File: src/rtl/router_pkg.sv
// Shared definitions for the packet router controller.
// Holds the 4-bit FSM state encoding used by router_ctrl_np.
package router_pkg;

  typedef enum logic [3:0] {
    DECODE_ADDRESS     = 4'd0,
    WAIT_TILL_EMPTY    = 4'd1,
    LOAD_FIRST_DATA    = 4'd2,
    LOAD_DATA          = 4'd3,
    FIFO_FULL_STATE    = 4'd4,
    LOAD_AFTER_FULL    = 4'd5,
    LOAD_PARITY        = 4'd6,
    CHECK_PARITY_ERROR = 4'd7,
    DROP_PACKET        = 4'd8
  } state_t;

endpackage

File: src/rtl/router_timeout.sv
// Per-port idle-read watchdog: counts cycles with data pending and no read.
// Ports: clock, resetn (sync, active-low), vld, read, empty in; soft_reset out.
module router_timeout #(
  parameter int TIMEOUT = 30
) (
  input  logic clock,
  input  logic resetn,
  input  logic vld,
  input  logic read,
  input  logic empty,
  output logic soft_reset
);

  localparam int CW = $clog2(TIMEOUT + 1);

  logic [CW-1:0] cnt;

  always_ff @(posedge clock) begin
    if (!resetn) begin
      cnt        <= '0;
      soft_reset <= 1'b0;
    end else begin
      soft_reset <= 1'b0;
      if (read || empty) begin
        cnt <= '0;
      end else if (vld) begin
        // TIMEOUT-th idle cycle fires the flush and restarts the count
        if (cnt == CW'(TIMEOUT - 1)) begin
          cnt        <= '0;
          soft_reset <= 1'b1;
        end else begin
          cnt <= cnt + 1'b1;
        end
      end
    end
  end

endmodule

File: src/rtl/router_ctrl_np.sv
// Router controller: decodes header, steers bytes to a port FIFO, checks parity.
// Ports: clock/resetn, packet_valid, data_in, fifo_* status, read_enb in;
// write_enb, data_out, busy, err, parity_done, vld_out, soft_reset out.
module router_ctrl_np
  import router_pkg::*;
#(
  parameter int NUM_PORTS  = 3,
  parameter int DATA_WIDTH = 8,
  parameter int TIMEOUT    = 30
) (
  input  logic                  clock,
  input  logic                  resetn,
  input  logic                  packet_valid,
  input  logic [DATA_WIDTH-1:0] data_in,
  input  logic [NUM_PORTS-1:0]  fifo_full,
  input  logic [NUM_PORTS-1:0]  fifo_empty,
  input  logic [NUM_PORTS-1:0]  read_enb,
  output logic [NUM_PORTS-1:0]  write_enb,
  output logic [DATA_WIDTH-1:0] data_out,
  output logic                  busy,
  output logic                  err,
  output logic                  parity_done,
  output logic [NUM_PORTS-1:0]  vld_out,
  output logic [NUM_PORTS-1:0]  soft_reset
);

  localparam int ADDR_W = (NUM_PORTS > 2) ? $clog2(NUM_PORTS) : 1;
  localparam int PW     = 1 << ADDR_W;

  state_t state, nxt;

  logic [ADDR_W-1:0]     port, addr;
  logic [DATA_WIDTH-1:0] header, hold, par, rx_par;
  logic                  hold_par;
  logic [PW-1:0]         full_x, empty_x, sr_x, we_x;
  logic                  addr_ok, hdr_ok, in_flight, abort;
  logic                  p_full, p_empty, wr, wr_q;

  // Pad per-port vectors to a power of two so any address indexes safely
  always_comb begin
    full_x  = '0;
    empty_x = '0;
    sr_x    = '0;
    full_x[NUM_PORTS-1:0]  = fifo_full;
    empty_x[NUM_PORTS-1:0] = fifo_empty;
    sr_x[NUM_PORTS-1:0]    = soft_reset;
  end

  assign addr      = data_in[ADDR_W-1:0];
  assign addr_ok   = (int'(addr) < NUM_PORTS);
  assign hdr_ok    = (state == DECODE_ADDRESS) && packet_valid && addr_ok;
  assign in_flight = (state != DECODE_ADDRESS) && (state != DROP_PACKET);
  assign abort     = in_flight && sr_x[port];
  assign p_full    = full_x[port];
  assign p_empty   = empty_x[port];
  assign vld_out   = ~fifo_empty;

  for (genvar p = 0; p < NUM_PORTS; p++) begin : g_to
    router_timeout #(.TIMEOUT(TIMEOUT)) u_to (
      .clock      (clock),
      .resetn     (resetn),
      .vld        (vld_out[p]),
      .read       (read_enb[p]),
      .empty      (fifo_empty[p]),
      .soft_reset (soft_reset[p])
    );
  end

  always_ff @(posedge clock) begin
    if (!resetn) state <= DECODE_ADDRESS;
    else         state <= nxt;
  end

  always_comb begin
    nxt = state;
    if (abort) begin
      nxt = DECODE_ADDRESS;
    end else begin
      unique case (state)
        DECODE_ADDRESS:
          if (packet_valid) begin
            if (!addr_ok)          nxt = DROP_PACKET;
            else if (empty_x[addr]) nxt = LOAD_FIRST_DATA;
            else                   nxt = WAIT_TILL_EMPTY;
          end
        WAIT_TILL_EMPTY:
          if (p_empty) nxt = LOAD_FIRST_DATA;
        LOAD_FIRST_DATA:
          if (!p_full) nxt = LOAD_DATA;
        LOAD_DATA:
          if (p_full)            nxt = FIFO_FULL_STATE;
          else if (!packet_valid) nxt = LOAD_PARITY;
        FIFO_FULL_STATE:
          if (!p_full) nxt = LOAD_AFTER_FULL;
        LOAD_AFTER_FULL:
          if (p_full)           nxt = FIFO_FULL_STATE;
          else if (parity_done) nxt = CHECK_PARITY_ERROR;
          else if (hold_par)    nxt = LOAD_PARITY;
          else                  nxt = LOAD_DATA;
        LOAD_PARITY:
          nxt = CHECK_PARITY_ERROR;
        CHECK_PARITY_ERROR:
          nxt = DECODE_ADDRESS;
        DROP_PACKET:
          if (!packet_valid) nxt = DECODE_ADDRESS;
        default:
          nxt = DECODE_ADDRESS;
      endcase
    end
  end

  always_comb begin
    wr       = 1'b0;
    busy     = 1'b0;
    data_out = data_in;
    unique case (state)
      WAIT_TILL_EMPTY: busy = 1'b1;
      LOAD_FIRST_DATA: begin
        wr       = 1'b1;
        busy     = 1'b1;
        data_out = header;
      end
      LOAD_DATA:       wr = 1'b1;
      FIFO_FULL_STATE: busy = 1'b1;
      LOAD_AFTER_FULL: begin
        wr       = 1'b1;
        busy     = 1'b1;
        data_out = hold;
      end
      LOAD_PARITY:        busy = 1'b1;
      CHECK_PARITY_ERROR: busy = 1'b1;
      default: ;
    endcase
  end

  // A full FIFO or a flush of the target port always wins over a write
  assign wr_q = wr && !p_full && !abort;

  always_comb begin
    we_x       = '0;
    we_x[port] = wr_q;
  end

  assign write_enb = we_x[NUM_PORTS-1:0];

  always_ff @(posedge clock) begin
    if (!resetn) begin
      port        <= '0;
      header      <= '0;
      hold        <= '0;
      hold_par    <= 1'b0;
      par         <= '0;
      rx_par      <= '0;
      err         <= 1'b0;
      parity_done <= 1'b0;
    end else begin
      if (hdr_ok) begin
        port        <= addr;
        header      <= data_in;
        par         <= data_in;
        err         <= 1'b0;
        parity_done <= 1'b0;
      end
      if (!abort) begin
        if (state == LOAD_DATA) begin
          if (p_full) begin
            hold     <= data_in;
            hold_par <= !packet_valid;
          end else if (packet_valid) begin
            par <= par ^ data_in;
          end else begin
            rx_par <= data_in;
          end
        end
        if (state == LOAD_AFTER_FULL && !p_full) begin
          if (hold_par) rx_par <= hold;
          else          par    <= par ^ hold;
        end
        if (state == LOAD_PARITY)        parity_done <= 1'b1;
        if (state == CHECK_PARITY_ERROR) err <= (par != rx_par);
      end
    end
  end

endmodule

File: config.mk
export PLATFORM = asap7
export DESIGN_NAME = router_ctrl_np
export DESIGN_NICKNAME = d
export VERILOG_FILES = /design/src/rtl/router_pkg.sv /design/src/rtl/router_timeout.sv /design/src/rtl/router_ctrl_np.sv
export SDC_FILE = /design/constraint.sdc
export NUM_CORES = 1
export LEC_CHECK = 0
export CORE_ASPECT_RATIO = 0.8
export CORE_MARGIN = 2
export CORE_UTILIZATION = 55
export CORNER = WC
export CTS_BUF_LIST = BUFx8_ASAP7_75t_R
export CTS_CLUSTER_SIZE = 16
export DETAILED_ROUTE_END_ITERATION = 16
export DONT_BUFFER_PORTS = 1
export PLACE_DENSITY_LB_ADDON = 0.05
export SYNTH_ARGS = -nofsm -noshare
export SYNTH_HDL_FRONTEND = slang
export SYNTH_HIERARCHICAL = 1
export SYNTH_MINIMUM_KEEP_SIZE = 0
export SYNTH_SLANG_ARGS = --single-unit
File: constraint.sdc
# times in ps, capacitances in fF
create_clock -name clock -period 590 [get_ports clock]
set_clock_uncertainty 5 [all_clocks]
set_input_delay 29.5 -clock clock [delete_from_list [all_inputs] [get_ports clock]]
set_output_delay 29.5 -clock clock [all_outputs]
set_load 2 [all_outputs]
==> summary.txt, run 1 <==
Detailed routing
  • Final wirelength: 1220 um
  • Initial DRC Count: 132
  • Via density: 8.16
  • Drt pass-1 iters: 3
  • DR WL M4: 152 um
  • Post-route ant nets: 0
  • Via count: 4096
  • M2 WL: 505 um
  • Routed wl M3: 510 um
  • Number of remaining DRC errors: 0
  • Avg WL per Cell: 2.43 um

Critical path
  • CP arrival: 507 ps
  • Worst stage delay on the critical path: 117 ps
  • Critical path buffer and inverter count: 1
  • Crit path launch: state[2]$_SDFFE_PP0P_
  • Critical path endpoint: data_out[1]
  • Crit Path Max Fanout: 9
  • CP Data Required Time: 556 ps
  • CP Capture Type: primary output
  • R2r setup slk: 91 ps
  • Setup Crit Path Kind: register to primary output
  • Crit-path leading delay family: simple AND/OR/NAND/NOR gates
  • Reg2reg path depth: 5
  • Reg2reg start: state[3]$_SDFFE_PP0P_
  • Crit path max-delay cell type: DFFHQNx1
  • Critical path depth in cells: 4
  • Reg-to-Reg End: hold[7]$_SDFFE_PN0P_
  • Critical path cell sequence: INVx1 > OR3x1 > AND2x2 > AO21x1
  • Critical Path Source Type: register

Place
  • Post-placement cell count: 466
  • # port buffers: 0
  • GPL Wtd Cong: 0.558
  • Detailed Place HPWL: 834 um
  • Pre-CTS setup slack: 93.5 ps

STA
  • Final setup vio count: 0
  • RSZ-0062 raised after global routing: false
  • Final Hold Fails: 0
  • Slew margin rel.: 0.257
  • Slew Viols, Final: 0
  • Sum Neg Setup Slack: 0 ps
  • Slew @ Worst Pin: 238 ps
  • Period utilization: 0.918
  • Setup ws final: 48.4 ps
  • Period minus WS final: 542 ps
  • Fmax: 1850 MHz

Cells and area
  • Post-layout util: 0.598
  • Fin nets: 453
  • Share of layout cells above drive strength 1: 0.388
  • Area growth from synthesis to layout: 2.84%
  • Fillcell total: 514
  • Non-Filler Instances: 502
  • Antenna diode count: 0

CTS
  • CTS Root Cell: BUFx8
  • Num CTS Buffers: 9
  • Post-cts resize count: 0
  • Clock Latency Late Sink: 75 ps
  • Clock Sinks: 57
  • Clock buffer depth: 2
  • Hold buffer count at cts: 20
  • H-tree depth: 3
  • Clock Pin Slew Worst Setup and Hold Paths: 21 ps
  • # Post-CTS Setup Buffers: 0
  • CTS tree: done

Synthesis
  • Yosys warnings: 35
  • Largest cells by area after synthesis: DFFHQNx1 (29%), NAND2x1 (5.3%), OA211x2 (5.2%), XOR2x2 (5.1%), BUFx2 (4.5%)
  • Post-synth design cell area: 56.5 um2
  • Library cells used by synthesis: 40
  • Synthesized flop and latch total: 57
  • Synth Area per Inst: 0.126 um2
  • Synth Flop Type: DFFHQNx1
  • Synth top area share: 0.294
  • Asr flop ratio synth: 0
  • Synth Net Count: 468
  • Post-Synthesis Cells: 448
  • Post-synthesis sequential area ratio: 0.294
  • Synth area leader: DFFHQNx1

Pwr
  • Reg power frac: 0.353
  • Static leakage: 707 nW
  • Net Sw Frac: 0.343
  • Max IR drop VDD: 4310 uV
  • Clock power share: 0.236
  • Gate power share: 0.411
  • P_sw: 0.127 mW
  • Internal power: 0.243 mW
  • Power Density: 6400 nW/um2

Die
  • Num ports: 40
  • Chip width: 15.3 um
  • Die Area: 200 um2
  • Cell Rows: 32
  • Starting Density: 0.582
  • Die Height: 13.1 um
  • Core area: 97.0 um2

Hold path
  • Class of the worst hold path: input port to register
  • Hold wc startpoint: resetn

Global route
  • All-Layer GR Usage: 0.0757
  • Vias in the first global route: 3526
  • Largest net degree at the start of global routing: 33
  • First-pass GRT wire length: 1890 um
  • Grt total ovfl: 0

Job
  • Max Cap Violations: 0

Run status
  • Status: completed
==> worst reg2reg max path: stages (launching register included) <==
cell and delay, ps:
DFFHQNx1 135, INVx1 54, OR4x1 72, OR3x1 123
NAND2x1 45, OA211x2 45
==> how the worst min path moves through the flow <==
| stage | to | slack, ps | depth (start not counted) |
|---|---|---|---|
| after floorplan | g_to[0].u_to/cnt[0]$_SDFFE_PP0P_ | 27 | 1 |
| after global placement | g_to[0].u_to/cnt[0]$_SDFFE_PP0P_ | 31 | 1 |
| after detailed placement | g_to[0].u_to/cnt[0]$_SDFFE_PP0P_ | 31 | 1 |
| after CTS | rx_par[4]$_SDFFE_PN0N_ | 2 | 2 |
| after global routing | rx_par[4]$_SDFFE_PN0N_ | 1 | 2 |
| final | rx_par[5]$_SDFFE_PN0N_ | 4 | 2 |
==> through the flow <==
stage / power (mW) / hold WS [ps] / instance area, um2
floorplan: 0.279 / 27.4 / 56.5
global placement: 0.283 / 30.7 / 54.3
detailed placement: 0.282 / 30.7 / 54.3
CTS: 0.372 / 1.80 / 58.1
global route: 0.384 / 1.47 / 58.1
finish: 0.372 / 4.31 / 58.1
==> power groups by stage <==
stage,logic [mW],clock network (mW),registers [mW]
CTS,0.152,0.0887,0.131
finish,0.153,0.0875,0.131
floorplan,0.151,0,0.128
global placement,0.148,0,0.134
global route,0.160,0.0920,0.133
detailed placement,0.148,0,0.134
==> routing by layer <==
| layer | global-route usage | part of all wire | vias up |
|---|---|---|---|
| M7 | 0 | 0 | - |
| M6 | 0 | 0 | 0 |
| M5 | 0.0259 | 0.041 | 0 |
| M4 | 0.0343 | 0.12 | 39 |
| M3 | 0.128 | 0.42 | 287 |
| M2 | 0.184 | 0.41 | 2215 |
| M1 | - | - | 1555 |
==> logic make-up (layout without fill, tap and decap cells) <==
| logic type | after synthesis | count (layout) | synth area share |
|---|---|---|---|
| AOI/OAI and AO/OA | 119 | 119 | 0.259 |
| xor gates and xnor gates | 29 | 29 | 0.0824 |
| DFF | 57 | 57 | 0.294 |
| and+or+nand+nor | 147 | 147 | 0.248 |
| buffers and inverters | 96 | 86 | 0.116 |
==> Yosys cell counts, types with 11 or more instances <==
cell type	n
OR4x1	11
NAND2x1	34
XNOR2x2	11
AO32x1	21
OA21x2	15
AND3x1	14
XOR2x2	18
INVx1	35
BUFx3	11
DFFHQNx1	57
BUFx2	35
AO21x1	25
OA211x2	25
AND2x2	21
NOR2x1	17
==> registers in the layout (all words and copies together) (netlist names) <==
signal                cells
g_to.u_to/cnt            15
hold                      8
par                       8
rx_par                    8
header                    7
state                     4
g_to.u_to/soft_reset      3
err                       1
hold_par                  1
parity_done               1
port                      1
==> cell usage in the layout (no fill, tap or decap), drive strengths merged, types with 11 or more instances in the layout <==
master	instances
NOR2	17
BUF	39
XOR2	18
AND2	25
XNOR2	11
DFFHQN	57
AO32	21
OR4	14
OA211	25
NAND2	34
AO21	26
OA21	15
INV	47
AND3	15
AND4	14
==> final cells by class <==
type | instances | area, um2 | area share
clock buffer | 11 | 1.92 | 0.0331
multi-input combinational | 295 | 33.3 | 0.573
tap | 64 | 1.87 | 0.0321
timing repair buffer | 28 | 2.06 | 0.0354
sequential | 57 | 16.6 | 0.286
clock inverter | 5 | 0.350 | 0.00603
inverter | 42 | 1.95 | 0.0337
Power figures use the tool's default switching activity.
==> inputs of run 2 (changes only) <==
Settings changed: CORE_ASPECT_RATIO 0.8 to unset, HOLD_SLACK_MARGIN set to 5.0.
==> run 2 against run 1 <==
  * Register-to-register slack lost 28 ps
  * Critical endpoint is now write_enb[0]
  * Global-route usage is essentially flat
  * Design area increased by 0.68%
  * Critical path depth grew 3
  * First-iteration DRC count up 20%
  * Combinational power rose by 3%
  * Flip-flop and latch count unchanged
==> summary.txt, run 2 (same netlist as run 1, synthesis figures left out) <==
Run status
  • Status: completed

CTS
  • Clock Pin Slew Worst Setup and Hold Paths: 22 ps
  • H-tree depth: 3
  • Num CTS Buffers: 9
  • Clock Sinks: 57
  • Clock Latency Late Sink: 74 ps
  • # Post-CTS Setup Buffers: 0
  • Clock buffer depth: 2
  • Hold buffer count at cts: 21
  • CTS tree: done
  • CTS Root Cell: BUFx8
  • Post-cts resize count: 0

Detailed routing
  • Final wirelength: 1240 um
  • Via count: 4099
  • Post-route ant nets: 0
  • Initial DRC Count: 159
  • Via density: 7.99
  • Avg WL per Cell: 2.42 um
  • Drt pass-1 iters: 4
  • Number of remaining DRC errors: 0

Cells and area
  • Max FFs per register: 15
  • Fillcell total: 536
  • Post-layout util: 0.599
  • Commonest non-fill, non-tap cell in the layout: DFFHQNx1
  • Fin nets: 457
  • Area growth from synthesis to layout: 3.54%
  • Reg with most FFs: g_to.u_to/cnt
  • Commonest non-fill, non-tap cells in the layout: DFFHQNx1 (57), INVx1 (36), NAND2x1 (34)
  • Antenna diode count: 0
  • Share of layout cells above drive strength 1: 0.390

STA
  • Fmax: 1870 MHz
  • RSZ-0062 raised after global routing: false
  • Slew @ Worst Pin: 232 ps
  • Sum Neg Setup Slack: 0 ps
  • Period utilization: 0.905
  • Final Hold Fails: 0
  • Final setup vio count: 0
  • Slew margin rel.: 0.275
  • Slew Viols, Final: 0
  • Period minus WS final: 534 ps

Critical path
  • Crit Path Max Fanout: 11
  • Critical path cell sequence: INVx1 > AO21x1 > AOI21x1 > BUFx2 > NAND2x1 > NOR2x1 > AND2x2
  • CP Capture Type: primary output
  • Worst stage delay on the critical path: 111 ps
  • Crit path max-delay cell type: DFFHQNx1
  • Setup Crit Path Kind: register to primary output
  • CP Data Required Time: 556 ps
  • Critical Path Source Type: register
  • CP arrival: 499 ps

Die
  • Core area: 97.6 um2
  • Die Height: 14.1 um
  • Cell Rows: 36
  • Chip width: 14.1 um
  • Num ports: 40
  • Die Area: 200 um2
  • Starting Density: 0.578

Pwr
  • Gate power share: 0.422
  • Net Sw Frac: 0.345
  • Max IR drop VDD: 2910 uV
  • P_sw: 0.128 mW
  • Power Density: 6360 nW/um2
  • Clock power share: 0.231
  • Reg power frac: 0.347
  • Internal power: 0.243 mW
  • Static leakage: 708 nW

Place
  • # port buffers: 0
  • Detailed Place HPWL: 855 um
  • GPL Wtd Cong: 0.566

Hold path
  • Class of the worst hold path: input port to register

Global route
  • Vias in the first global route: 3685
  • Grt total ovfl: 0
  • First-pass GRT wire length: 1930 um
  • All-Layer GR Usage: 0.0757
  • Largest net degree at the start of global routing: 33

Job
  • Max Cap Violations: 0
==> run 2: power groups by stage <==
stage          Combinational, mW  Sequential (mW)  Clock [mW]
2_1_floorplan              0.151            0.128           0
3_3_place_gp               0.151            0.132           0
3_5_place_dp               0.152            0.132           0
4_1_cts                    0.156            0.129      0.0863
5_1_grt                    0.163            0.130      0.0901
6_report                   0.157            0.129      0.0860
==> run 2: worst paths after layout <==
path | startpoint | to | slack [ps] | depth (start not counted)
worst max-delay path | port[0]$_SDFFE_PN0P_ | write_enb[0] | 56 | 7
worst min-delay path | data_in[7] | hold[7]$_SDFFE_PN0P_ | 7 | 2
worst max register to register | port[0]$_SDFFE_PN0P_ | hold[3]$_SDFFE_PN0P_ | 63 | 7
worst min register to register | header[7]$_SDFFE_PN0P_ | header[7]$_SDFFE_PN0P_ | 88 | 1
==> run 2: routing by layer <==
metal,vias up,wire length (um),GRT usage,part of all wire
M7,-,0,0,0
M6,0,0,0,0
M5,0,33,0.0217,0.027
M4,27,114,0.0194,0.092
M3,216,581,0.145,0.47
M2,2294,515,0.182,0.41
M1,1562,-,-,-
==> run 2: final cells by class <==
| class | count | area (um2) | area share |
|---|---|---|---|
| clock inverter | 4 | 0.233 | 0.00399 |
| sequential | 57 | 16.6 | 0.284 |
| clock buffer | 11 | 1.92 | 0.0329 |
| multi-input combinational | 295 | 33.3 | 0.569 |
| timing repair buffer | 32 | 2.33 | 0.0399 |
| tap | 72 | 2.10 | 0.0359 |
| inverter | 42 | 1.95 | 0.0334 |
==> run 2: critical path, delay by kind of cell (launching register included) <==
family	cells	cell delay, ps
DFF	1	111
and+or+nand+nor	3	84
AOI/OAI and AO/OA	2	112
buffers and inverters	2	115
==> run 2: per-stage QoR <==
step                      hold WS (ps)  worst slack [ps]  power, mW  area [um2]  std cells
after floorplan                   27.4               141      0.279        56.5        448
after global placement            33.7              70.8      0.283        54.6        475
after detailed placement          33.8              65.1      0.284        54.6        475
after CTS                         5.42              61.9      0.371        58.3        511
after global routing              5.12              39.5      0.384        58.5        513
final                             7.13              56.3      0.372        58.5        513
==> inputs of run 3 (changes only) <==
Settings changed: ABC_AREA set to 1.
==> run 3 against run 2 <==
  * Hold slack worse by 1.8 ps
  * Wire length is 5.3% higher
  * Global-route usage hardly changed
  * Clock power hardly changed
  * Power is 12% lower
  * First-iteration DRC count is 68% lower
  * Sequential share of layout area is 4.6 points lower
  * Register-to-register slack worse by 2 ps
  * Non-clock buffer count is 14 higher
  * Count of clock-buffer cells in the layout stayed put
==> summary.txt, run 3 <==
Critical path
  • CP arrival: 530 ps
  • CP Data Required Time: 556 ps
  • Crit-path leading delay family: simple AND/OR/NAND/NOR gates
  • Critical Path Source Type: register
  • Setup Crit Path Kind: register to primary output
  • Crit-path most repeated cell: NOR2x2
  • Worst stage delay on the critical path: 95 ps
  • Critical path buffer and inverter count: 2
  • Crit Path Max Fanout: 9
  • Critical path cell sequence: INVx1 > NOR2x2 > NAND2x2 > INVx3 > NOR2x2 > AND2x2 > OR3x1 > NOR3x1
  • Crit path max-delay cell type: DFFHQNx1
  • CP Capture Type: primary output

Global route
  • Largest net degree at the start of global routing: 26
  • Grt total ovfl: 0
  • Vias in the first global route: 3992
  • M4 Use GR: 0.0329
  • M3 Use GR: 0.152
  • All-Layer GR Usage: 0.0756
  • Grt peak-use layer: M2
  • First-pass GRT wire length: 2060 um
  • M2 global-route usage: 0.165

STA
  • Slew Viols, Final: 0
  • Setup ws final: 25.1 ps
  • Slew margin rel.: 0.200
  • Final Hold Fails: 0
  • RSZ-0062 raised after global routing: false
  • Period minus WS final: 565 ps
  • Final setup vio count: 0
  • Period utilization: 0.958
  • Fmax: 1770 MHz
  • Sum Neg Setup Slack: 0 ps
  • Slew @ Worst Pin: 256 ps

Synthesis
  • Library cells used by synthesis: 30
  • Synth Net Count: 530
  • Largest cells by area after synthesis: DFFHQNx1 (26%), NAND2x1 (11%), AOI21x1 (10%), OAI21x1 (7.9%), NAND3x1 (7.3%)
  • Main combinational cell family by area after synthesis: simple AND/OR/NAND/NOR gates
  • Compound-cell area share of the yosys netlist: 0.227
  • XOR/XNOR Fraction of Synth Area: 0.0709
  • Synth top area share: 0.263
  • Commonest cells post-synth: NAND2x1 (76), INVx1 (72), DFFHQNx1 (57)
  • Synth Flop Type: DFFHQNx1
  • Synthesized flop and latch total: 57
  • Post-synth design cell area: 63.3 um2
  • Adder-Cell Fraction of Synth Area: 0
  • Simple-gate share of the synthesized area: 0.354
  • Synth area leader: DFFHQNx1
  • Synth Area per Inst: 0.124 um2
  • Yosys warnings: 35
  • Post-Synthesis Cells: 510
  • Asr flop ratio synth: 0
  • Most frequent cell after synthesis: NAND2x1
  • Post-synthesis sequential area ratio: 0.263

CTS
  • Clock Pin Slew Worst Setup and Hold Paths: 21 ps
  • CTS tree: done
  • CTS Root Cell: BUFx8
  • Num CTS Buffers: 9
  • Clock Latency Late Sink: 75 ps
  • H-tree depth: 3
  • Clock Sinks: 57
  • Clock buffer depth: 2

Place
  • Pre-CTS setup slack: 62.0 ps
  • # port buffers: 0
  • Detailed Place HPWL: 958 um
  • GPL Wtd Cong: 0.558

Pwr
  • Reg power frac: 0.348
  • Power Density: 4710 nW/um2
  • P_sw: 0.122 mW
  • Net Sw Frac: 0.371
  • Static leakage: 822 nW
  • Gate power share: 0.390
  • Clock power share: 0.262
  • Internal power: 0.205 mW
  • Max IR drop VDD: 3090 uV

Cells and area
  • Antenna diode count: 0
  • Commonest non-fill, non-tap cell in the layout: NAND2x1
  • Share of layout cells above drive strength 1: 0.262
  • Reg with most FFs: g_to.u_to/cnt
  • Fillcell total: 602
  • Fin nets: 569
  • Commonest non-fill, non-tap cells in the layout: NAND2x1 (76), INVx1 (73), DFFHQNx1 (57)
  • Max FFs per register: 15
  • Area growth from synthesis to layout: 10.1%

Hold path
  • Class of the worst hold path: input port to register

Detailed routing
  • Number of remaining DRC errors: 0
  • Post-route ant nets: 0
  • Avg WL per Cell: 2.07 um
  • Routed wl M3: 640 um
  • Initial DRC Count: 51
  • Drt pass-1 iters: 4
  • Via density: 6.75
  • DR WL M4: 138 um
  • Final wirelength: 1310 um
  • Via count: 4266
  • M2 WL: 503 um

Die
  • Cell Rows: 39
  • Die Area: 217 um2
  • Starting Density: 0.565
  • Core area: 112 um2
  • Num ports: 40
  • Chip width: 14.7 um
  • Die Height: 14.7 um

Run status
  • Status: completed

Job
  • Max Cap Violations: 0
[run 3: power by group through the flow]
| stage | sequential, mW | combinational (mW) | clock (mW) |
|---|---|---|---|
| floorplan | 0.115 | 0.113 | 0 |
| global placement | 0.118 | 0.120 | 0 |
| detailed placement | 0.118 | 0.120 | 0 |
| CTS | 0.115 | 0.127 | 0.0866 |
| global route | 0.115 | 0.135 | 0.0899 |
| finish | 0.114 | 0.128 | 0.0859 |
[run 3: worst paths after layout]
check                                                      start                                to  slack (ps)  cells past startpoint
worst max-delay path                       state[3]$_SDFFE_PP0P_                      write_enb[1]          25                      8
worst min-delay path                                  data_in[7]            header[7]$_SDFFE_PN0P_           5                      3
worst max register to register              port[0]$_SDFFE_PN0P_              hold[6]$_SDFFE_PN0P_          61                      8
worst min register to register  g_to[0].u_to/cnt[4]$_SDFFE_PP0P_  g_to[0].u_to/cnt[4]$_SDFFE_PP0P_          75                      1
[run 3: final cells by class]
cell class                 count  area [um2]  share of cell area
clock buffer                  11        1.92              0.0276
multi-input combinational    355        41.4               0.594
tap                           78        2.27              0.0326
timing repair buffer          46        3.41              0.0490
sequential                    57        16.6               0.239
inverter                      80        3.78              0.0542
clock inverter                 5       0.262             0.00377
[run 3: routing by layer]
metal,part of all wire,vias up
M7,0,-
M6,0,0
M5,0.021,0
M4,0.11,27
M3,0.49,198
M2,0.38,2324
M1,-,1717
[run 3: cell families after synthesis]
kind of cell    count (synthesis)
compound gates                124
buf+inv                        98
flops                          57
simple gates                  203
xor+xnor                       28
[run 3: worst register-to-register path: stages (launching register included)]
cell and delay (ps):
DFFHQNx1 128, NAND2x2 46, NOR2x2 33, AOI21x1 92, NOR2x2 43, NAND2x2 76
AOI21x1 34, OA21x2 39, BUFx2 29
[run 3: stage by stage]
step / hold WS, ps / util / instances / cell area [um2] / total power, mW
after global placement: 28.7 / 0.578 / 580 / 64.7 / 0.238
final: 5.29 / 0.622 / 632 / 69.7 / 0.328
after global routing: 5.49 / 0.622 / 632 / 69.7 / 0.340
after CTS: 5.42 / 0.621 / 630 / 69.5 / 0.328
after detailed placement: 29.0 / 0.578 / 580 / 64.7 / 0.238
after floorplan: 25.4 / - / 510 / 63.3 / 0.228
[run 3: what timing repair did]
item                                   CTS  global route
resized for setup                        2             1
hold buffers                            33             1
setup buffers                            1             1
setup endpoints to repair                3             3
cloned                                   0             0
pin swaps                                0             1
endpoints found under the hold margin   55             1
